The PDK used here is IHP SG13G2 with a modified .lib file: the timing, capacitance and power values were changed, while the .lef, .gds and wire RC files are unchanged. All results below are for the modified .lib, and differ from what the original PDK gives.

**src/rtl/surf_cout_multi_parallelizer.sv**
```systemverilog
// Multi-channel SURF COUT parallelizer: sync-aligned word capture with a freeze handshake,
// training-mode bit-error checking and per-channel lock FSMs. Define COUT_PARALLELIZER_ERRCNT_EN for error counters.
module surf_cout_multi_parallelizer #(
    parameter int NCHAN          = 4,
    parameter int SERDES_WIDTH   = 4,
    parameter int WORD_BEATS     = 8,
    parameter int SYNC_PERIOD    = 16,
    parameter int SYNC_OFFSET    = 4,
    parameter int PATTERN_PERIOD = 8,
    parameter int LOCK_CYCLES    = 64,
    parameter int ERRCNT_WIDTH   = 16
) (
    input  logic                                     sysclk_i,
    input  logic                                     rst_n_i,
    input  logic                                     sync_i,
    input  logic                                     capture_i,
    input  logic                                     captured_i,
    input  logic                                     enable_i,
    input  logic                                     errcnt_clr_i,
    input  logic [NCHAN*SERDES_WIDTH-1:0]            cout_i,
    output logic [NCHAN*SERDES_WIDTH*WORD_BEATS-1:0] cout_parallel_o,
    output logic                                     capture_hold_o,
    output logic [NCHAN-1:0]                         biterr_o,
    output logic [NCHAN-1:0]                         locked_o,
    output logic                                     sync_err_o,
    output logic [NCHAN*ERRCNT_WIDTH-1:0]            errcnt_o
);

    localparam int WORD_W  = SERDES_WIDTH * WORD_BEATS;
    localparam int PAT_W   = SERDES_WIDTH * PATTERN_PERIOD;
    localparam int PHASE_W = (SYNC_PERIOD > 1) ? $clog2(SYNC_PERIOD) : 1;
    localparam int WARM_W  = $clog2(PATTERN_PERIOD + 1);
    localparam int LOCK_W  = (LOCK_CYCLES > 1) ? $clog2(LOCK_CYCLES) : 1;
    localparam logic [PHASE_W-1:0] PHASE_LAST = PHASE_W'(SYNC_PERIOD - 1);
    localparam logic [WARM_W-1:0]  WARM_DONE  = WARM_W'(PATTERN_PERIOD);
    localparam logic [LOCK_W-1:0]  LOCK_LAST  = LOCK_W'(LOCK_CYCLES - 1);

    typedef enum logic [1:0] {
        UNLOCKED,
        CHECKING,
        LOCKED
    } lock_state_t;

    logic [PHASE_W-1:0] phase;
    logic               sync_seen;
    logic               hold;
    logic               enable_q;
    logic [WARM_W-1:0]  warm_cnt;
    logic               strobe;
    logic               enable_fall;
    logic               warm_done;

    // An off-phase sync is flagged but still realigns the counter.
    always_ff @(posedge sysclk_i or negedge rst_n_i) begin
        if (!rst_n_i) begin
            phase      <= '0;
            sync_seen  <= 1'b0;
            sync_err_o <= 1'b0;
        end else begin
            if (sync_i || phase == PHASE_LAST) begin
                phase <= '0;
            end else begin
                phase <= phase + PHASE_W'(1);
            end
            if (sync_i) begin
                sync_seen <= 1'b1;
            end
            if (sync_i && sync_seen && phase != PHASE_LAST) begin
                sync_err_o <= 1'b1;
            end
        end
    end

    assign strobe = sync_seen &&
                    (((int'(phase) + SYNC_PERIOD - SYNC_OFFSET) % WORD_BEATS) == 0);

    always_ff @(posedge sysclk_i or negedge rst_n_i) begin
        if (!rst_n_i) begin
            hold <= 1'b0;
        end else if (captured_i) begin
            hold <= 1'b0;
        end else if (capture_i) begin
            hold <= 1'b1;
        end
    end

    assign capture_hold_o = hold;

    // The cycle of a run->training transition is itself the first warm-up cycle.
    assign enable_fall = enable_q & ~enable_i;
    assign warm_done   = (warm_cnt == WARM_DONE) && !enable_fall;

    always_ff @(posedge sysclk_i or negedge rst_n_i) begin
        if (!rst_n_i) begin
            enable_q <= 1'b0;
            warm_cnt <= '0;
        end else begin
            enable_q <= enable_i;
            if (enable_fall) begin
                warm_cnt <= WARM_W'(1);
            end else if (warm_cnt != WARM_DONE) begin
                warm_cnt <= warm_cnt + WARM_W'(1);
            end
        end
    end

    for (genvar c = 0; c < NCHAN; c++) begin : g_chan
        logic [SERDES_WIDTH-1:0]              beat;
        logic [WORD_W-SERDES_WIDTH-1:0]       hist;
        logic [WORD_W-1:0]                    word_now;
        logic [WORD_W-1:0]                    word;
        logic [PAT_W-1:0]                     pat;
        logic [PAT_W+SERDES_WIDTH-1:0]        pat_now;
        logic                                 biterr;
        lock_state_t                          state;
        lock_state_t                          state_next;
        logic [LOCK_W-1:0]                    good_cnt;
        logic [LOCK_W-1:0]                    good_next;

        assign beat     = cout_i[c*SERDES_WIDTH +: SERDES_WIDTH];
        assign word_now = {beat, hist};
        assign pat_now  = {beat, pat};

        always_ff @(posedge sysclk_i or negedge rst_n_i) begin
            if (!rst_n_i) begin
                hist   <= '0;
                pat    <= '0;
                word   <= '0;
                biterr <= 1'b0;
            end else begin
                hist   <= word_now[WORD_W-1:SERDES_WIDTH];
                pat    <= pat_now[PAT_W+SERDES_WIDTH-1:SERDES_WIDTH];
                if (strobe && !hold) begin
                    word <= word_now;
                end
                biterr <= (beat != pat[SERDES_WIDTH-1:0]) && !enable_i && warm_done;
            end
        end

        always_ff @(posedge sysclk_i or negedge rst_n_i) begin
            if (!rst_n_i) begin
                state    <= UNLOCKED;
                good_cnt <= '0;
            end else begin
                state    <= state_next;
                good_cnt <= good_next;
            end
        end

        always_comb begin
            state_next = state;
            good_next  = good_cnt;
            if (!enable_i) begin
                case (state)
                    UNLOCKED: begin
                        if (warm_done) begin
                            state_next = CHECKING;
                            good_next  = '0;
                        end
                    end
                    CHECKING: begin
                        if (biterr) begin
                            good_next = '0;
                        end else if (good_cnt == LOCK_LAST) begin
                            state_next = LOCKED;
                        end else begin
                            good_next = good_cnt + LOCK_W'(1);
                        end
                    end
                    LOCKED: begin
                        if (biterr) begin
                            state_next = UNLOCKED;
                        end
                    end
                    default: state_next = UNLOCKED;
                endcase
            end
        end

        assign cout_parallel_o[c*WORD_W +: WORD_W] = word;
        assign biterr_o[c]                         = biterr;
        assign locked_o[c]                         = (state == LOCKED);
    end

`ifdef COUT_PARALLELIZER_ERRCNT_EN
    for (genvar c = 0; c < NCHAN; c++) begin : g_errcnt
        logic [ERRCNT_WIDTH-1:0] errcnt;

        always_ff @(posedge sysclk_i or negedge rst_n_i) begin
            if (!rst_n_i) begin
                errcnt <= '0;
            end else if (errcnt_clr_i) begin
                errcnt <= '0;
            end else if (g_chan[c].biterr && errcnt != '1) begin
                errcnt <= errcnt + ERRCNT_WIDTH'(1);
            end
        end

        assign errcnt_o[c*ERRCNT_WIDTH +: ERRCNT_WIDTH] = errcnt;
    end
`else
    logic unused_errcnt_clr;
    assign unused_errcnt_clr = errcnt_clr_i;
    assign errcnt_o          = '0;
`endif

endmodule

```
**config.mk**
```make
export PLATFORM = ihp-sg13g2
export DESIGN_NAME = surf_cout_multi_parallelizer
export DESIGN_NICKNAME = d
export VERILOG_FILES = /design/src/rtl/surf_cout_multi_parallelizer.sv
export SDC_FILE = /design/constraint.sdc
export NUM_CORES = 1
export LEC_CHECK = 0
export ABC_AREA = 1
export BUFFER_PORTS_ARGS = -buffer_cell sg13g2_buf_2
export CAP_MARGIN = 5
export CORE_ASPECT_RATIO = 1.4
export CORE_MARGIN = 17
export CORE_UTILIZATION = 50
export CTS_CLUSTER_DIAMETER = 40
export DETAILED_ROUTE_END_ITERATION = 8
export LIB_FILES = /design/modified/sg13g2_stdcell_typ_1p20V_25C.lib
export PLACE_DENSITY_LB_ADDON = 0.3
export SYNTH_ARGS = -nofsm -noshare
export SYNTH_HDL_FRONTEND = slang
export SYNTH_SLANG_ARGS = --single-unit
```
**constraint.sdc**
```tcl
create_clock -name sysclk_i -period 2.6 [get_ports sysclk_i]
set_clock_uncertainty 0.05 [all_clocks]
set_input_delay 0.39 -clock sysclk_i [delete_from_list [all_inputs] [get_ports sysclk_i]]
set_output_delay 0.39 -clock sysclk_i [all_outputs]
set_load 0.005 [all_outputs]
```
**ihp-sg13g2_excerpts/config.mk**
```make
# From ihp-sg13g2/config.mk (excerpt)
# A value set with ?= is a default, which the design's own settings replace.
export DONT_USE_CELLS += \
sg13g2_lgcp_1 \
sg13g2_sighold \
sg13g2_slgcp_1 \
sg13g2_dfrbp_2
export IO_PLACER_V ?= Metal2
export IO_PLACER_H ?= Metal3
export MIN_ROUTING_LAYER    ?= Metal2
export MAX_ROUTING_LAYER    ?= Metal5
```
**ihp-sg13g2_excerpts/tech.lef**
```lef
# From ihp-sg13g2/lef/sg13g2_tech.lef (excerpt)
LAYER Metal1
  TYPE ROUTING ;
  DIRECTION HORIZONTAL ;
  PITCH 0.42 ;
  WIDTH 0.16 ;
END Metal1
LAYER Metal2
  TYPE ROUTING ;
  DIRECTION VERTICAL ;
  PITCH 0.48 ;
  WIDTH 0.20 ;
END Metal2
LAYER Metal3
  TYPE ROUTING ;
  DIRECTION HORIZONTAL ;
  PITCH 0.42 ;
  WIDTH 0.20 ;
END Metal3
LAYER Metal4
  TYPE ROUTING ;
  DIRECTION VERTICAL ;
  PITCH 0.48 ;
  WIDTH 0.20 ;
END Metal4
LAYER Metal5
  TYPE ROUTING ;
  DIRECTION HORIZONTAL ;
  PITCH 0.42 ;
  WIDTH 0.20 ;
END Metal5
# From ihp-sg13g2/lef/sg13g2_stdcell.lef (excerpt)
SITE CoreSite
  CLASS CORE ;
  SIZE 0.48 BY 3.78 ;
END CoreSite
```
**ihp-sg13g2_excerpts/setRC.tcl**
```tcl
# From ihp-sg13g2/setRC.tcl (excerpt)
# Resistance in kohm and capacitance in pF, per um of wire. Final timing uses extracted values instead.
set_layer_rc -layer Metal2 -resistance 2.53519E-03 -capacitance 1.69121E-04
set_layer_rc -layer Metal3 -resistance 1.54329E-03 -capacitance 1.82832E-04
set_layer_rc -layer Metal4 -resistance 6.31424E-04 -capacitance 1.66454E-04
set_layer_rc -layer Metal5 -resistance 6.84051E-04 -capacitance 8.57431E-05
set_wire_rc -signal -resistance 2.07259E-03 -capacitance 1.73072E-04
set_wire_rc -clock -resistance 2.48603E-03 -capacitance 1.44812E-04
```
**ihp-sg13g2_excerpts/modified/cells.lib**
```liberty
/* modified .lib: these are not the original PDK's values */
/* Excerpt of the modified library that the flow read. Cells: for some kinds of gate, the type with
   the most total area after synthesis (run 1). Some cells of the worst setup path after layout (run
   1) are included. Delay tables are given for some arcs of that path, cut to the rows and columns
   near its slews and loads. Of an arc's conditions, only those that set its delay on the path are
   kept. The other tables are samples, cut to their first index points. Everything else is left out.
   */
/* /design/modified/sg13g2_stdcell_typ_1p20V_25C.lib (modified) */
library (sg13g2_stdcell_typ_1p20V_25C) {
  delay_model : table_lookup;
  capacitive_load_unit (1,pf);
  leakage_power_unit : "1pW";
  time_unit : "1ns";
  voltage_unit : "1V";
  nom_voltage : 1.2;
  power_lut_template (POWER_7x7ds1) {
    variable_1 : input_transition_time;
    variable_2 : total_output_net_capacitance;
  }
  lu_table_template (TIMING_DELAY_7x7ds1) {
    variable_1 : input_net_transition;
    variable_2 : total_output_net_capacitance;
  }
  power_lut_template (passive_POWER_7x1ds1) {
    variable_1 : input_transition_time;
  }
  cell (sg13g2_a21oi_1) {
    area : 9.072;
    cell_leakage_power : 117.911;
    pin (Y) {
      direction : "output";
      function : "!((A1*A2)+B1)";
      timing () {
        related_pin : "A1";
        timing_sense : negative_unate;
        timing_type : combinational;
        cell_rise (TIMING_DELAY_7x7ds1) {
          index_1 ("0.0186, 0.0966");
          index_2 ("0.001, 0.0234");
          values ( \
            "0.0619215, 0.235888", \
            "0.0958951, 0.278734" \
          );
        }
      }
    }
    pin (A1) {
      direction : "input";
      capacitance : 0.00313448;
      rise_capacitance : 0.00310536;
      fall_capacitance : 0.0031636;
    }
    pin (A2) {
      direction : "input";
      capacitance : 0.00317147;
      rise_capacitance : 0.00321965;
      fall_capacitance : 0.00312329;
    }
    pin (B1) {
      direction : "input";
      capacitance : 0.00299342;
      rise_capacitance : 0.00306675;
      fall_capacitance : 0.0029201;
    }
  }
  cell (sg13g2_buf_1) {
    area : 7.2576;
    cell_leakage_power : 176.507;
    pin (X) {
      direction : "output";
      function : "A";
      timing () {
        related_pin : "A";
        timing_sense : positive_unate;
        timing_type : combinational;
        cell_fall (TIMING_DELAY_7x7ds1) {
          index_1 ("0.0186, 0.0966, 0.174, 0.3294, 0.6408");
          index_2 ("0.0234, 0.039, 0.0648, 0.108");
          values ( \
            "0.107891, 0.142774, 0.200168, 0.296146", \
            "0.142136, 0.177085, 0.234525, 0.330515", \
            "0.163464, 0.198522, 0.256115, 0.352066", \
            "0.194589, 0.229552, 0.287209, 0.383192", \
            "0.237272, 0.27227, 0.32979, 0.425438" \
          );
        }
      }
    }
    pin (A) {
      direction : "input";
      capacitance : 0.00160701;
      rise_capacitance : 0.00162784;
      fall_capacitance : 0.00158618;
    }
  }
  cell (sg13g2_dfrbpq_1) {
    area : 48.9888;
    cell_leakage_power : 638.145;
    pin (Q) {
      direction : "output";
      function : "IQ";
      timing () {
        related_pin : "CLK";
        timing_sense : non_unate;
        timing_type : rising_edge;
        cell_fall (TIMING_DELAY_7x7ds1) {
          index_1 ("0.0186, 0.0966, 0.174");
          index_2 ("0.001, 0.0234, 0.039");
          values ( \
            "0.226799, 0.307403, 0.358285", \
            "0.282084, 0.362874, 0.413956", \
            "0.31925, 0.399997, 0.451024" \
          );
        }
      }
    }
    pin (CLK) {
      direction : "input";
      capacitance : 0.00276968;
      rise_capacitance : 0.00296935;
      fall_capacitance : 0.00253673;
      internal_power () {
        rise_power (passive_POWER_7x1ds1) {
          index_1 ("0.0186, 0.0966");
          values ( \
            "0.00961072, 0.00927463" \
          );
        }
      }
    }
    pin (D) {
      direction : "input";
      capacitance : 0.00141962;
      rise_capacitance : 0.00140953;
      fall_capacitance : 0.00142972;
    }
    pin (RESET_B) {
      direction : "input";
      capacitance : 0.00508666;
      rise_capacitance : 0.00509659;
      fall_capacitance : 0.00507838;
    }
    ff (IQ,IQN) {
      clear : "RESET_B'";
      clocked_on : "CLK";
      next_state : "D";
    }
  }
  cell (sg13g2_inv_1) {
    area : 5.4432;
    cell_leakage_power : 107.735;
    pin (Y) {
      direction : "output";
      function : "!(A)";
      timing () {
        related_pin : "A";
        timing_sense : negative_unate;
        timing_type : combinational;
        cell_rise (TIMING_DELAY_7x7ds1) {
          index_1 ("0.0186, 0.0966, 0.174");
          index_2 ("0.001, 0.0234, 0.039");
          values ( \
            "0.0176856, 0.0730113, 0.110198", \
            "0.0342567, 0.109546, 0.148214", \
            "0.042535, 0.138486, 0.181664" \
          );
        }
      }
    }
    pin (A) {
      direction : "input";
      capacitance : 0.00197854;
      rise_capacitance : 0.00201425;
      fall_capacitance : 0.00194284;
    }
  }
  cell (sg13g2_mux2_1) {
    area : 18.144;
    cell_leakage_power : 502.532;
    pin (X) {
      direction : "output";
      function : "(!S*A0)+(S*A1)";
      timing () {
        related_pin : "S";
        timing_sense : negative_unate;
        timing_type : combinational;
        when : "(A0 * !A1)";
        cell_rise (TIMING_DELAY_7x7ds1) {
          index_1 ("0.0186, 0.0966, 0.174");
          index_2 ("0.001, 0.0234");
          values ( \
            "0.122496, 0.195892", \
            "0.157795, 0.231302", \
            "0.179747, 0.253227" \
          );
        }
      }
      internal_power () {
        related_pin : "S";
        rise_power (POWER_7x7ds1) {
          index_1 ("0.0186, 0.0966");
          index_2 ("0.001, 0.0234, 0.039");
          values ( \
            "0.0087137, 0.00907908, 0.00910548", \
            "0.00862601, 0.00897286, 0.00902892" \
          );
        }
      }
    }
    pin (A0) {
      direction : "input";
      capacitance : 0.00211322;
      rise_capacitance : 0.00214549;
      fall_capacitance : 0.00208094;
    }
    pin (A1) {
      direction : "input";
      capacitance : 0.0021923;
      rise_capacitance : 0.00222444;
      fall_capacitance : 0.00216016;
    }
    pin (S) {
      direction : "input";
      capacitance : 0.00383824;
      rise_capacitance : 0.00387341;
      fall_capacitance : 0.00380306;
    }
  }
  cell (sg13g2_nand2_1) {
    area : 7.2576;
    cell_leakage_power : 147.867;
    pin (Y) {
      direction : "output";
      function : "!(A*B)";
      internal_power () {
        related_pin : "B";
        rise_power (POWER_7x7ds1) {
          index_1 ("0.0186, 0.0966");
          index_2 ("0.001, 0.0234, 0.039");
          values ( \
            "0.00164961, 0.00177438, 0.00175351", \
            "0.0015206, 0.00165926, 0.00166365" \
          );
        }
      }
    }
    pin (A) {
      direction : "input";
      capacitance : 0.00300137;
      rise_capacitance : 0.00304475;
      fall_capacitance : 0.00295799;
    }
    pin (B) {
      direction : "input";
      capacitance : 0.00309724;
      rise_capacitance : 0.00321987;
      fall_capacitance : 0.00297461;
    }
  }
  cell (sg13g2_nand4_1) {
    area : 10.8864;
    pin (Y) {
      direction : "output";
      function : "!(A*B*C*D)";
      timing () {
        related_pin : "A";
        timing_sense : negative_unate;
        timing_type : combinational;
        cell_fall (TIMING_DELAY_7x7ds1) {
          index_1 ("0.0186, 0.0966");
          index_2 ("0.0234, 0.039");
          values ( \
            "0.229124, 0.347954", \
            "0.261416, 0.380691" \
          );
        }
      }
    }
    pin (A) {
      direction : "input";
      capacitance : 0.00298587;
      rise_capacitance : 0.00301857;
      fall_capacitance : 0.00295316;
    }
    pin (B) {
      direction : "input";
      capacitance : 0.00313075;
      rise_capacitance : 0.00323126;
      fall_capacitance : 0.00303024;
    }
    pin (C) {
      direction : "input";
      capacitance : 0.00315023;
      rise_capacitance : 0.00326396;
      fall_capacitance : 0.00303651;
    }
    pin (D) {
      direction : "input";
      capacitance : 0.00311931;
      rise_capacitance : 0.00324612;
      fall_capacitance : 0.00299252;
    }
  }
  cell (sg13g2_nor2_1) {
    area : 7.2576;
    cell_leakage_power : 84.582;
    pin (Y) {
      direction : "output";
      function : "!(A+B)";
      timing () {
        related_pin : "A";
        timing_sense : negative_unate;
        timing_type : combinational;
        cell_rise (TIMING_DELAY_7x7ds1) {
          index_1 ("0.0186, 0.0966, 0.174");
          index_2 ("0.001, 0.0234, 0.039");
          values ( \
            "0.0469816, 0.193667, 0.29422", \
            "0.0734839, 0.228525, 0.329416", \
            "0.0878842, 0.25894, 0.361117" \
          );
        }
      }
    }
    pin (A) {
      direction : "input";
      capacitance : 0.00218929;
      rise_capacitance : 0.00216877;
      fall_capacitance : 0.00220981;
    }
    pin (B) {
      direction : "input";
      capacitance : 0.00210172;
      rise_capacitance : 0.00215479;
      fall_capacitance : 0.00204864;
    }
  }
  cell (sg13g2_o21ai_1) {
    area : 9.072;
    cell_leakage_power : 222.886;
    pin (Y) {
      direction : "output";
      function : "!((A1+A2)*B1)";
      timing () {
        related_pin : "A1";
        timing_sense : negative_unate;
        timing_type : combinational;
        cell_rise (TIMING_DELAY_7x7ds1) {
          index_1 ("0.0186, 0.0966");
          index_2 ("0.001, 0.0234, 0.039");
          values ( \
            "0.0862255, 0.288479, 0.426969", \
            "0.122999, 0.330281, 0.469137" \
          );
        }
      }
    }
    pin (A1) {
      direction : "input";
      capacitance : 0.00273096;
      rise_capacitance : 0.00280599;
      fall_capacitance : 0.00265593;
    }
    pin (A2) {
      direction : "input";
      capacitance : 0.00270589;
      rise_capacitance : 0.00285731;
      fall_capacitance : 0.00255446;
    }
    pin (B1) {
      direction : "input";
      capacitance : 0.0025998;
      rise_capacitance : 0.00267269;
      fall_capacitance : 0.00252691;
    }
  }
  cell (sg13g2_tielo) {
    area : 7.2576;
    cell_leakage_power : 63.0543;
    pin (L_LO) {
      direction : "output";
      function : "0";
    }
  }
  cell (sg13g2_xnor2_1) {
    area : 14.5152;
    cell_leakage_power : 233.72;
    pin (Y) {
      direction : "output";
      function : "!(A^B)";
      timing () {
        related_pin : "A";
        timing_sense : non_unate;
        timing_type : combinational;
        cell_rise (TIMING_DELAY_7x7ds1) {
          index_1 ("0.0186, 0.0966");
          index_2 ("0.001, 0.0234, 0.039");
          values ( \
            "0.0810502, 0.277758, 0.411757", \
            "0.122087, 0.325689, 0.46023" \
          );
        }
      }
    }
    pin (A) {
      direction : "input";
      capacitance : 0.00505961;
      rise_capacitance : 0.00508948;
      fall_capacitance : 0.00502974;
    }
    pin (B) {
      direction : "input";
      capacitance : 0.00457948;
      rise_capacitance : 0.00459865;
      fall_capacitance : 0.00456031;
    }
  }
}
```
# results with the modified .lib
* Use of the excerpt's cells after synthesis (run 1) *
instances and area
  cell              number  area (um2)
  dfrbpq_1          304     14892.6
  mux2_1            112     2032.1
  nand2_1           120     870.9
  buf_1             70      508.0
  nor2_1            49      355.6
  inv_1             61      332.0
  xnor2_1           20      290.3
  o21ai_1           22      199.6
  a21oi_1           3       27.2
  nand4_1           2       21.8
  tielo             1       7.3
  other types (15)  107     1117.6
  all cells         871     20655.1

* Slew, load and delay along the final worst setup path (run 1) *
With extracted wires. A load is pins plus wire; the timer also models wire resistance, so a delay can differ from the table's value at that load.

launch
  kind = flip-flop to flip-flop
  clock arrival at the launching flip-flop = 0.2740 ns

arc by arc
  cell      arc     edges       wire delay to the input (ns)  input slew (ns)  load (pF)  arc delay (ns)
  dfrbpq_1  CLK->Q  rise->fall  0.0000                        0.0225           0.0120     0.2689
  nor2_1    A->Y    fall->rise  0.0001                        0.0662           0.0070     0.1036
  nand4_1   A->Y    rise->fall  0.0000                        0.0865           0.0322     0.3236
  buf_1     A->X    fall->fall  0.0003                        0.3604           0.0281     0.2088
  buf_1     A->X    fall->fall  0.0011                        0.0966           0.0400     0.1784
  buf_1     A->X    fall->fall  0.0008                        0.1290           0.0411     0.1903
  mux2_1    S->X    fall->rise  0.0007                        0.1326           0.0031     0.1749

end of the path
  data arrival time = 1.7257 ns
  required time = 2.6485 ns
  slack = 0.9228 ns

# results with the modified .lib
==> flow_results.xml, run 1 <==
<?xml version="1.0" encoding="UTF-8"?>
<metrics>
  <group name="outcome">
    <metric name="outcome" unit="">finished, final reports clean</metric>
  </group>
  <group name="timing">
    <metric name="max_fanout_violation_count" unit="">0</metric>
    <metric name="slew_headroom" unit="">0.828</metric>
    <metric name="endpoints_failing_setup" unit="">0</metric>
    <metric name="hold_viol_final" unit="">0</metric>
    <metric name="max_slew.worst_pin.slew" unit="ps">432</metric>
    <metric name="setup_ws" unit="ps">923</metric>
    <metric name="drv_slew" unit="">0</metric>
    <metric name="grt_setup_unrepaired" unit="">no</metric>
    <metric name="totalNegativeSetupSlack" unit="ps">0</metric>
    <metric name="highest_attainable_clock_frequency" unit="GHz">0.596</metric>
    <metric name="final_min_period_over_clock_period" unit="">0.645</metric>
    <metric name="layout_min_cycle_time" unit="ps">1680</metric>
  </group>
  <group name="layout">
    <metric name="final_layout_size_suffix_gt1_frac" unit="">0.223</metric>
    <metric name="fillCellCount" unit="">1863</metric>
    <metric name="area_growth_syn_to_layout" unit="%">21.3</metric>
    <metric name="antenna_cells" unit="">0</metric>
    <metric name="fin_util" unit="">0.614</metric>
    <metric name="design_area" unit="mm2">0.0250</metric>
    <metric name="layout.nets" unit="">1163</metric>
  </group>
  <group name="route">
    <metric name="routed_wire_length_per_instance" unit="um">27.6</metric>
    <metric name="number_of_drc_violations_after_detailed_routing_iteration_0" unit="">189</metric>
    <metric name="antenna_violating_nets_post_route" unit="">0</metric>
    <metric name="dr.pass1.iters" unit="">4</metric>
    <metric name="routed_wl" unit="um">31900</metric>
    <metric name="routed-via-count" unit="">6387</metric>
    <metric name="via_per_inst" unit="">5.53</metric>
    <metric name="route.detailed.drc" unit="">0</metric>
  </group>
  <group name="yosys">
    <metric name="synth_flop_cell" unit="">dfrbpq_1</metric>
    <metric name="synth_cells" unit="">871</metric>
    <metric name="synthDistinctLibCells" unit="">26</metric>
    <metric name="syn_area_per_cell" unit="um2">23.7</metric>
    <metric name="synth_seq_area_share" unit="">0.721</metric>
    <metric name="number_of_synthesized_register_bits" unit="">304</metric>
    <metric name="synthMostInstantiatedCell" unit="">dfrbpq_1</metric>
    <metric name="synth.yosys.warnings" unit="">1</metric>
    <metric name="synth_top_cell_by_area" unit="">dfrbpq_1</metric>
    <metric name="synthDominantCellAreaShare" unit="">0.721</metric>
    <metric name="mappedNetlistArea" unit="mm2">0.0207</metric>
    <metric name="yosys-top-cells-count" unit="">dfrbpq_1 (304), nand2_1 (120), mux2_1 (112)</metric>
    <metric name="post_synth_main_area_contributors" unit="">dfrbpq_1 (72%), mux2_1 (9.8%), nand2_1 (4.2%)</metric>
  </group>
  <group name="floorplan">
    <metric name="taps" unit="">0</metric>
    <metric name="row_count" unit="">63</metric>
    <metric name="floorplan.core_area" unit="mm2">0.0408</metric>
    <metric name="floorplan.io_pins" unit="">225</metric>
    <metric name="chipHeight" unit="um">274</metric>
    <metric name="initial_util" unit="">0.506</metric>
    <metric name="width_of_the_die" unit="um">206</metric>
    <metric name="floorplan.die_area" unit="mm2">0.0565</metric>
  </group>
  <group name="global_route">
    <metric name="maximum_number_of_pins_on_one_net_before_global_route_repair" unit="">9</metric>
    <metric name="groute.usage.overall" unit="">0.0742</metric>
    <metric name="grt_antenna_before_repair" unit="">0</metric>
    <metric name="grt.overflow.total" unit="">0</metric>
    <metric name="first_pass_grt_wire_length" unit="um">49700</metric>
    <metric name="grt_pass1_vias" unit="">7158</metric>
  </group>
  <group name="clock_network">
    <metric name="tritoncts" unit="">done</metric>
    <metric name="clkLatencyLatePin" unit="ps">280</metric>
    <metric name="cts.sink_count" unit="">304</metric>
    <metric name="post_cts.resized_instances" unit="">0</metric>
    <metric name="htree_levels" unit="">3</metric>
    <metric name="clockRootBuffer" unit="">buf_8</metric>
    <metric name="cts_setup_buffers" unit="">0</metric>
    <metric name="cts-buffers-inserted" unit="">51</metric>
    <metric name="cts_hold_buf" unit="">0</metric>
    <metric name="cts_max_path_buffers" unit="">3</metric>
    <metric name="register_clock_pin_slew_on_the_reported_worst_setup_and_hold_paths" unit="ps">20</metric>
  </group>
  <group name="setup_path">
    <metric name="worstSetupStartpoint" unit="">phase[0]</metric>
    <metric name="reg2reg_from" unit="">phase[0]</metric>
    <metric name="critical_path_class" unit="">reg -&gt; reg</metric>
    <metric name="worst_ep_arrival" unit="ps">1730</metric>
    <metric name="timing.critical_path.to" unit="">g_chan[1].word[26]</metric>
    <metric name="reg2reg_depth" unit="">6</metric>
    <metric name="cp-end-kind" unit="">flip-flop</metric>
    <metric name="crit_required" unit="ps">2650</metric>
    <metric name="path_max_fanout" unit="">8</metric>
    <metric name="worst_setup_path_start_kind" unit="">flip-flop</metric>
    <metric name="reg2reg_setup_slack" unit="ps">920</metric>
    <metric name="critical_path.reg2reg.endpoint" unit="">g_chan[1].word[26]</metric>
  </group>
  <group name="pwr">
    <metric name="power" unit="uW">13200</metric>
    <metric name="irDropWorstVdd" unit="mV">4.87</metric>
    <metric name="total_leakage_power" unit="uW">1.43</metric>
    <metric name="power_density" unit="mW/mm2">526</metric>
  </group>
  <group name="placed_design">
    <metric name="buffer_ports.inserted" unit="">159</metric>
    <metric name="place_hpwl" unit="um">24600</metric>
    <metric name="dp_slack" unit="ps">888</metric>
    <metric name="finalWeightedCongestion" unit="">0.539</metric>
    <metric name="place_area" unit="mm2">0.0224</metric>
  </group>
  <group name="worst_hold_path">
    <metric name="worstHoldPathType" unit="">in -&gt; reg</metric>
    <metric name="worst_hold_startpoint" unit="">cout_i[5]</metric>
  </group>
  <group name="flow_run">
    <metric name="max_cap_viol" unit="">0</metric>
  </group>
</metrics>
[layout by cell type (no fill, tap or decap), drive strengths merged]
cell type,synthesis,layout
a22oi,1,1
xnor2,20,20
inv,63,67
dfrbpq,304,304
a21oi,3,3
tielo,1,64
buf,89,307
nor2b,10,10
nor4,4,4
o21ai,22,22
nand4,2,2
mux2,112,112
nor2,59,59
nand3,19,19
nor3,26,26
nand2,129,129
nand2b,7,7
[kinds of logic after synthesis]
logic type	after synthesis	share of synthesized area
flops	304	0.721
simple gates	256	0.102
buf+inv	152	0.0531
compound gates	26	0.0115
other cells	1	0.000351
mux	112	0.0984
xor+xnor	20	0.0141
[metrics by stage]
step	hold WS, ps	cells
4_1_cts	146	1156
5_1_grt	127	1156
6_report	172	1156
3_5_place_dp	239	1087
2_1_floorplan	235	934
3_3_place_gp	237	1087
[routing by layer]
layer	up-vias	global-route usage	wire [um]
Metal5	-	0	0
Metal4	0	0.00107	222
Metal3	24	0.123	14800
Metal2	2860	0.178	16900
Metal1	3503	-	-
[final cells by class]
class                   count  area, um2  area share
flip-flops and latches    304      14900       0.595
multi-input cells         414       4660       0.186
clock buffers              65       2580       0.103
tie cells                  64        464      0.0185
inverters                  63        350      0.0140
repair buffers            242       2050      0.0818
clock inverters             4       58.1     0.00232
[where the power goes]
| group | switching [uW] | internal (uW) |
|---|---|---|
| clock | 1230 | 3550 |
| combinational | 649 | 867 |
| sequential | 326 | 6550 |
| total | 2210 | 11000 |
[state kept, by name (all words and copies together), names as in the netlist]
| name | count |
|---|---|
| g_chan.state | 8 |
| g_chan.word | 128 |
| g_chan.pat | 110 |
| g_chan.biterr | 4 |
| g_chan.good_cnt | 24 |
| sync_seen | 1 |
| capture_hold_o | 1 |
| sync_err_o | 1 |
| enable_q | 1 |
| phase | 4 |
| warm_cnt | 4 |
| g_chan.hist | 18 |
[worst min-delay path by stage]
stage                                   end  slack (ps)  depth (start not counted)
final                     g_chan[1].pat[29]         170                          1
after global routing      g_chan[1].pat[29]         130                          1
after floorplan            g_chan[0].pat[0]         230                          0
after CTS                 g_chan[1].pat[29]         150                          1
after detailed placement  g_chan[0].pat[23]         240                          0
after global placement    g_chan[1].pat[23]         240                          0
[critical path, cell delays in order (launching register included)]
cell,delay (ps)
dfrbpq_1,270
nor2_1,100
nand4_1,320
buf_1,210
buf_1,180
buf_1,190
mux2_1,170
Note: power is estimated with default switching activity, not from simulation.
==> run 2, diff against run 1 <==
==> constraint.sdc (replaced) <==
create_clock -name sysclk_i -period 1.6 [get_ports sysclk_i]
set_clock_uncertainty 0.05 [all_clocks]
set_input_delay 0.24 -clock sysclk_i [delete_from_list [all_inputs] [get_ports sysclk_i]]
set_output_delay 0.24 -clock sysclk_i [all_outputs]
set_load 0.005 [all_outputs]
# results with the modified .lib
==> flow_results.xml, run 2 (same netlist as run 1, synthesis figures left out) <==
<?xml version="1.0" encoding="UTF-8"?>
<metrics>
  <group name="floorplan">
    <metric name="taps" unit="">0</metric>
    <metric name="floorplan.core_area" unit="mm2">0.0408</metric>
    <metric name="initial_util" unit="">0.506</metric>
    <metric name="floorplan.io_pins" unit="">225</metric>
    <metric name="width_of_the_die" unit="um">206</metric>
    <metric name="floorplan.die_area" unit="mm2">0.0565</metric>
    <metric name="row_count" unit="">63</metric>
    <metric name="chipHeight" unit="um">274</metric>
  </group>
  <group name="layout">
    <metric name="layout.nets" unit="">1188</metric>
    <metric name="most_common_library_cell_in_the_layout_ignoring_fill_and_taps" unit="">dfrbpq_1</metric>
    <metric name="most_frequent_cells_in_the_layout" unit="">dfrbpq_1 (304), buf_2 (166), nand2_1 (120), mux2_1 (112), buf_1 (88)</metric>
    <metric name="regMostFlops" unit="">g_chan.word</metric>
    <metric name="final_layout_size_suffix_gt1_frac" unit="">0.224</metric>
    <metric name="antenna_cells" unit="">0</metric>
    <metric name="top_regs" unit="">g_chan.word: 128 flops, g_chan.pat: 110 flops, g_chan.good_cnt: 24 flops</metric>
    <metric name="area_growth_syn_to_layout" unit="%">22.9</metric>
    <metric name="largest_register_ff_count" unit="">128</metric>
  </group>
  <group name="setup_path">
    <metric name="path_max_fanout" unit="">8</metric>
    <metric name="reg2reg_depth" unit="">6</metric>
    <metric name="cp-end-kind" unit="">flip-flop</metric>
    <metric name="worst_ep_arrival" unit="ps">1470</metric>
    <metric name="reg2reg_setup_slack" unit="ps">190</metric>
    <metric name="worst_path_most_repeated_cell" unit="">buf_1</metric>
    <metric name="reg2reg_from" unit="">phase[0]</metric>
    <metric name="worst_path_largest_cell_delay" unit="ps">270</metric>
    <metric name="crit_required" unit="ps">1660</metric>
    <metric name="critical_path_class" unit="">reg -&gt; reg</metric>
    <metric name="path_cells" unit="">nor2_1 &gt; nand4_1 &gt; buf_1 &gt; buf_1 &gt; buf_1 &gt; mux2_1</metric>
    <metric name="critical_path.slowest_cell" unit="">dfrbpq_1</metric>
    <metric name="critical_path.reg2reg.endpoint" unit="">g_chan[0].word[22]</metric>
    <metric name="worst_setup_path_start_kind" unit="">flip-flop</metric>
  </group>
  <group name="clock_network">
    <metric name="clkLatencyLatePin" unit="ps">290</metric>
    <metric name="cts_max_path_buffers" unit="">3</metric>
    <metric name="htree_levels" unit="">3</metric>
    <metric name="register_clock_pin_slew_on_the_reported_worst_setup_and_hold_paths" unit="ps">20</metric>
    <metric name="cts_setup_buffers" unit="">0</metric>
    <metric name="tritoncts" unit="">done</metric>
    <metric name="cts-buffers-inserted" unit="">52</metric>
    <metric name="cts.sink_count" unit="">304</metric>
    <metric name="clockRootBuffer" unit="">buf_8</metric>
  </group>
  <group name="global_route">
    <metric name="groute.usage.overall" unit="">0.0758</metric>
    <metric name="grt_antenna_before_repair" unit="">0</metric>
    <metric name="grt.overflow.total" unit="">0</metric>
    <metric name="first_pass_grt_wire_length" unit="um">50300</metric>
    <metric name="maximum_number_of_pins_on_one_net_before_global_route_repair" unit="">9</metric>
    <metric name="grt_pass1_vias" unit="">7235</metric>
  </group>
  <group name="worst_hold_path">
    <metric name="min_to" unit="">g_chan[3].pat[29]</metric>
    <metric name="worstHoldPathCells" unit="">1</metric>
    <metric name="worstHoldPathType" unit="">in -&gt; reg</metric>
    <metric name="worst_hold_startpoint" unit="">cout_i[13]</metric>
  </group>
  <group name="outcome">
    <metric name="outcome" unit="">finished, final reports clean</metric>
  </group>
  <group name="placed_design">
    <metric name="buffer_ports.inserted" unit="">159</metric>
    <metric name="place_hpwl" unit="um">24900</metric>
    <metric name="finalWeightedCongestion" unit="">0.547</metric>
    <metric name="dp_slack" unit="ps">173</metric>
  </group>
  <group name="timing">
    <metric name="highest_attainable_clock_frequency" unit="GHz">0.711</metric>
    <metric name="layout_min_cycle_time" unit="ps">1410</metric>
    <metric name="totalNegativeSetupSlack" unit="ps">0</metric>
    <metric name="slew_headroom" unit="">0.876</metric>
    <metric name="final_min_period_over_clock_period" unit="">0.880</metric>
    <metric name="endpoints_failing_setup" unit="">0</metric>
    <metric name="setup_ws" unit="ps">193</metric>
    <metric name="max_fanout_violation_count" unit="">0</metric>
    <metric name="worst_hold_slack" unit="ps">30.9</metric>
    <metric name="hold_viol_final" unit="">0</metric>
    <metric name="max_slew.worst_pin.slew" unit="ps">310</metric>
    <metric name="drv_slew" unit="">0</metric>
    <metric name="grt_setup_unrepaired" unit="">no</metric>
  </group>
  <group name="route">
    <metric name="dr.pass1.iters" unit="">4</metric>
    <metric name="routed_wl" unit="um">32600</metric>
    <metric name="routed-via-count" unit="">6498</metric>
    <metric name="number_of_drc_violations_after_detailed_routing_iteration_0" unit="">256</metric>
    <metric name="antenna_violating_nets_post_route" unit="">0</metric>
    <metric name="via_per_inst" unit="">5.50</metric>
    <metric name="routed_wire_length_per_instance" unit="um">27.6</metric>
    <metric name="route.detailed.drc" unit="">0</metric>
  </group>
  <group name="flow_run">
    <metric name="max_cap_viol" unit="">0</metric>
  </group>
  <group name="pwr">
    <metric name="irDropWorstVdd" unit="mV">11.6</metric>
    <metric name="power_density" unit="mW/mm2">850</metric>
    <metric name="total_leakage_power" unit="uW">1.41</metric>
    <metric name="power" unit="uW">21600</metric>
  </group>
</metrics>
run 2: layer usage:
metal,wire (um),global-route usage
Metal2,17500,0.185
Metal3,14800,0.123
Metal4,287,0.00169
Metal5,0,0
run 2: report_power, final:
| part | switching, uW | internal (uW) |
|---|---|---|
| clock network | 2070 | 5830 |
| registers | 534 | 10600 |
| logic | 1060 | 1430 |
| total | 3660 | 17900 |
run 2: area by class of cell:
class / count / area, um2
timing repair buffer: 266 / 2340
inverter: 63 / 350
multi-input combinational: 414 / 4660
sequential: 304 / 14900
tie: 64 / 464
clock inverter: 5 / 76.2
fill: 1883 / 15400
clock buffer: 65 / 2590
run 2: critical path, delay by kind of cell (launching register included):
family	cells	cell delay [ps]
buffers and inverters	3	520
flip-flops	1	270
multiplexers	1	170
AND/OR/NAND/NOR	2	220
run 2: worst max-delay path by stage:
| stage | startpoint | slack (ps) | endpoint |
|---|---|---|---|
| 2_1_floorplan | warm_cnt[0] | 520 | g_chan[0].good_cnt[4] |
| 4_1_cts | phase[0] | 170 | g_chan[0].word[22] |
| 3_3_place_gp | phase[0] | 210 | g_chan[0].word[22] |
| 5_1_grt | phase[0] | 2 | g_chan[0].word[30] |
| 6_report | phase[0] | 190 | g_chan[0].word[22] |
| 3_5_place_dp | phase[0] | 170 | g_chan[0].word[24] |
run 2: repair_timing:
item                      CTS  global route
hold buffers                7             5
resized for setup           0             0
hold endpoints to repair    7             5
run 2: metrics by stage:
stage | util | cell area [um2] | cells
2_1_floorplan | - | 21100 | 934
3_3_place_gp | 0.552 | 22500 | 1099
3_5_place_dp | 0.552 | 22500 | 1099
4_1_cts | 0.620 | 25300 | 1176
5_1_grt | 0.622 | 25400 | 1181
6_report | 0.622 | 25400 | 1181
==> run 3, diff against run 2 <==
--- a/config.mk
+++ b/config.mk
@@ -10,7 +10,7 @@
 export CAP_MARGIN = 5
 export CORE_ASPECT_RATIO = 1.4
 export CORE_MARGIN = 17
-export CORE_UTILIZATION = 50
+export CORE_UTILIZATION = 30
 export CTS_CLUSTER_DIAMETER = 40
 export DETAILED_ROUTE_END_ITERATION = 8
 export LIB_FILES = /design/modified/sg13g2_stdcell_typ_1p20V_25C.lib
# results with the modified .lib
==> flow_results.xml, run 3 (same netlist as run 1, synthesis figures left out) <==
<?xml version="1.0" encoding="UTF-8"?>
<metrics>
  <group name="outcome">
    <metric name="outcome" unit="">finished, final reports clean</metric>
  </group>
  <group name="pwr">
    <metric name="switching_share" unit="">0.168</metric>
    <metric name="power_density" unit="mW/mm2">915</metric>
    <metric name="power_report.internal_total" unit="uW">20000</metric>
    <metric name="power.combinational.fraction" unit="">0.106</metric>
    <metric name="total_leakage_power" unit="uW">3.21</metric>
    <metric name="irDropWorstVdd" unit="mV">10.1</metric>
    <metric name="seqPwrFrac" unit="">0.466</metric>
    <metric name="power.clock.fraction" unit="">0.429</metric>
    <metric name="switching_pwr" unit="uW">4030</metric>
  </group>
  <group name="timing">
    <metric name="layout_min_cycle_time" unit="ps">1410</metric>
    <metric name="endpoints_failing_setup" unit="">0</metric>
    <metric name="hold_viol_final" unit="">0</metric>
    <metric name="final_min_period_over_clock_period" unit="">0.878</metric>
    <metric name="max_fanout_violation_count" unit="">0</metric>
    <metric name="grt_setup_unrepaired" unit="">no</metric>
    <metric name="max_slew.worst_pin.slew" unit="ps">291</metric>
    <metric name="worst_hold_slack" unit="ps">49.4</metric>
    <metric name="highest_attainable_clock_frequency" unit="GHz">0.712</metric>
    <metric name="drv_slew" unit="">0</metric>
    <metric name="totalNegativeSetupSlack" unit="ps">0</metric>
    <metric name="slew_headroom" unit="">0.884</metric>
  </group>
  <group name="floorplan">
    <metric name="chipHeight" unit="um">344</metric>
    <metric name="width_of_the_die" unit="um">256</metric>
    <metric name="floorplan.die_area" unit="mm2">0.0881</metric>
    <metric name="taps" unit="">0</metric>
    <metric name="row_count" unit="">81</metric>
    <metric name="floorplan.core_area" unit="mm2">0.0678</metric>
    <metric name="initial_util" unit="">0.305</metric>
    <metric name="floorplan.io_pins" unit="">225</metric>
  </group>
  <group name="setup_path">
    <metric name="critical_path_class" unit="">reg -&gt; reg</metric>
    <metric name="worst_ep_arrival" unit="ps">1430</metric>
    <metric name="path_max_fanout" unit="">8</metric>
    <metric name="cp-end-kind" unit="">flip-flop</metric>
    <metric name="worst_setup_path_start_kind" unit="">flip-flop</metric>
    <metric name="crit_required" unit="ps">1630</metric>
  </group>
  <group name="route">
    <metric name="number_of_drc_violations_after_detailed_routing_iteration_0" unit="">222</metric>
    <metric name="routed_wl" unit="um">36400</metric>
    <metric name="route.detailed.drc" unit="">0</metric>
    <metric name="via_per_inst" unit="">5.40</metric>
    <metric name="routed_wire_length_per_instance" unit="um">30.3</metric>
    <metric name="dr.pass1.iters" unit="">4</metric>
    <metric name="routed-via-count" unit="">6494</metric>
    <metric name="antenna_violating_nets_post_route" unit="">0</metric>
  </group>
  <group name="clock_network">
    <metric name="clockRootBuffer" unit="">buf_16</metric>
    <metric name="htree_levels" unit="">3</metric>
    <metric name="tritoncts" unit="">done</metric>
    <metric name="cts_setup_buffers" unit="">0</metric>
    <metric name="cts-buffers-inserted" unit="">61</metric>
    <metric name="cts.sink_count" unit="">304</metric>
    <metric name="register_clock_pin_slew_on_the_reported_worst_setup_and_hold_paths" unit="ps">20</metric>
    <metric name="cts_hold_buf" unit="">0</metric>
    <metric name="post_cts.resized_instances" unit="">0</metric>
    <metric name="cts_max_path_buffers" unit="">3</metric>
    <metric name="clkLatencyLatePin" unit="ps">250</metric>
  </group>
  <group name="layout">
    <metric name="most_frequent_cells_in_the_layout" unit="">dfrbpq_1 (304), buf_2 (179), nand2_1 (120), mux2_1 (112), buf_1 (76)</metric>
    <metric name="layout.nets" unit="">1187</metric>
    <metric name="final_layout_size_suffix_gt1_frac" unit="">0.256</metric>
    <metric name="antenna_cells" unit="">0</metric>
    <metric name="largest_register_ff_count" unit="">128</metric>
    <metric name="regMostFlops" unit="">g_chan.word</metric>
    <metric name="area_growth_syn_to_layout" unit="%">27.0</metric>
    <metric name="design_area" unit="mm2">0.0262</metric>
    <metric name="most_common_library_cell_in_the_layout_ignoring_fill_and_taps" unit="">dfrbpq_1</metric>
    <metric name="top_regs" unit="">g_chan.word: 128 flops, g_chan.pat: 110 flops, g_chan.good_cnt: 24 flops</metric>
  </group>
  <group name="placed_design">
    <metric name="place_area" unit="mm2">0.0225</metric>
    <metric name="buffer_ports.inserted" unit="">159</metric>
    <metric name="place_hpwl" unit="um">28100</metric>
    <metric name="finalWeightedCongestion" unit="">0.543</metric>
  </group>
  <group name="global_route">
    <metric name="grt_pass1_vias" unit="">7184</metric>
    <metric name="grt_antenna_before_repair" unit="">0</metric>
    <metric name="first_pass_grt_wire_length" unit="um">54100</metric>
    <metric name="grt.overflow.total" unit="">0</metric>
    <metric name="groute.usage.overall" unit="">0.0540</metric>
    <metric name="maximum_number_of_pins_on_one_net_before_global_route_repair" unit="">9</metric>
  </group>
  <group name="worst_hold_path">
    <metric name="worstHoldPathType" unit="">in -&gt; reg</metric>
  </group>
  <group name="flow_run">
    <metric name="max_cap_viol" unit="">0</metric>
  </group>
</metrics>
-- run 3: cell types whose count changed in the layout (fill, tap and decap cells not counted) --
| cell | previous run | this run |
|---|---|---|
| buf_8 | 12 | 7 |
| dlygate4sd3_1 | 12 | 1 |
| buf_1 | 88 | 76 |
| buf_2 | 166 | 179 |
| buf_4 | 3 | 13 |
| inv_4 | 3 | 7 |
| buf_16 | 50 | 70 |
| inv_8 | 3 | 5 |
-- run 3: layout make-up --
class | instances | area [um2]
Clock inverter | 11 | 156
Inverter | 63 | 350
Fill cell | 4025 | 41500
Sequential cell | 304 | 14900
Tie cell | 64 | 464
Multi-Input combinational cell | 414 | 4660
Clock buffer | 90 | 3530
Timing Repair Buffer | 256 | 2190
-- run 3: metal layers --
layer | vias up | wire [um] | GRT usage
Metal1 | 3584 | - | -
Metal3 | 28 | 16600 | 0.0890
Metal5 | - | 0 | 0
Metal4 | 0 | 189 | 0
Metal2 | 2882 | 19500 | 0.131
-- run 3: final timing paths --
check / depth (start not counted) / to / slack, ps / from
setup / recovery: 6 / g_chan[1].word[27] / 190 / phase[0]
setup reg to reg: 6 / g_chan[1].word[27] / 190 / phase[0]
max in group asynchronous: 4 / g_chan[0].word[12] / 620 / rst_n_i
hold / removal: 1 / g_chan[2].pat[28] / 50 / cout_i[8]
min in group asynchronous: 2 / capture_hold_o / 420 / rst_n_i
hold reg to reg: 0 / g_chan[1].pat[15] / 250 / g_chan[1].pat[19]
-- run 3: power groups by stage --
stage / clock network (uW) / logic, uW / registers (uW)
2_1_floorplan: 0 / 1130 / 11100
3_3_place_gp: 0 / 2570 / 11300
3_5_place_dp: 0 / 2620 / 11300
4_1_cts: 10400 / 2620 / 11200
5_1_grt: 10700 / 2840 / 11300
6_report: 10300 / 2530 / 11200
-- run 3: worst max-delay path, cell delays in order (launching register included) --
cell	delay, ps
dfrbpq_1	260
nor2_1	110
nand4_1	120
buf_2	170
buf_2	150
buf_1	190
mux2_1	180
-- run 3: metrics by stage --
stage / power [uW] / util / std cells / worst slack [ps]
6_report: 24000 / 0.387 / 1202 / 195
3_3_place_gp: 13800 / 0.333 / 1100 / 196
4_1_cts: 24300 / 0.387 / 1201 / 166
2_1_floorplan: 12200 / - / 934 / 522
3_5_place_dp: 13900 / 0.333 / 1100 / 173
5_1_grt: 24900 / 0.387 / 1202 / 46.4
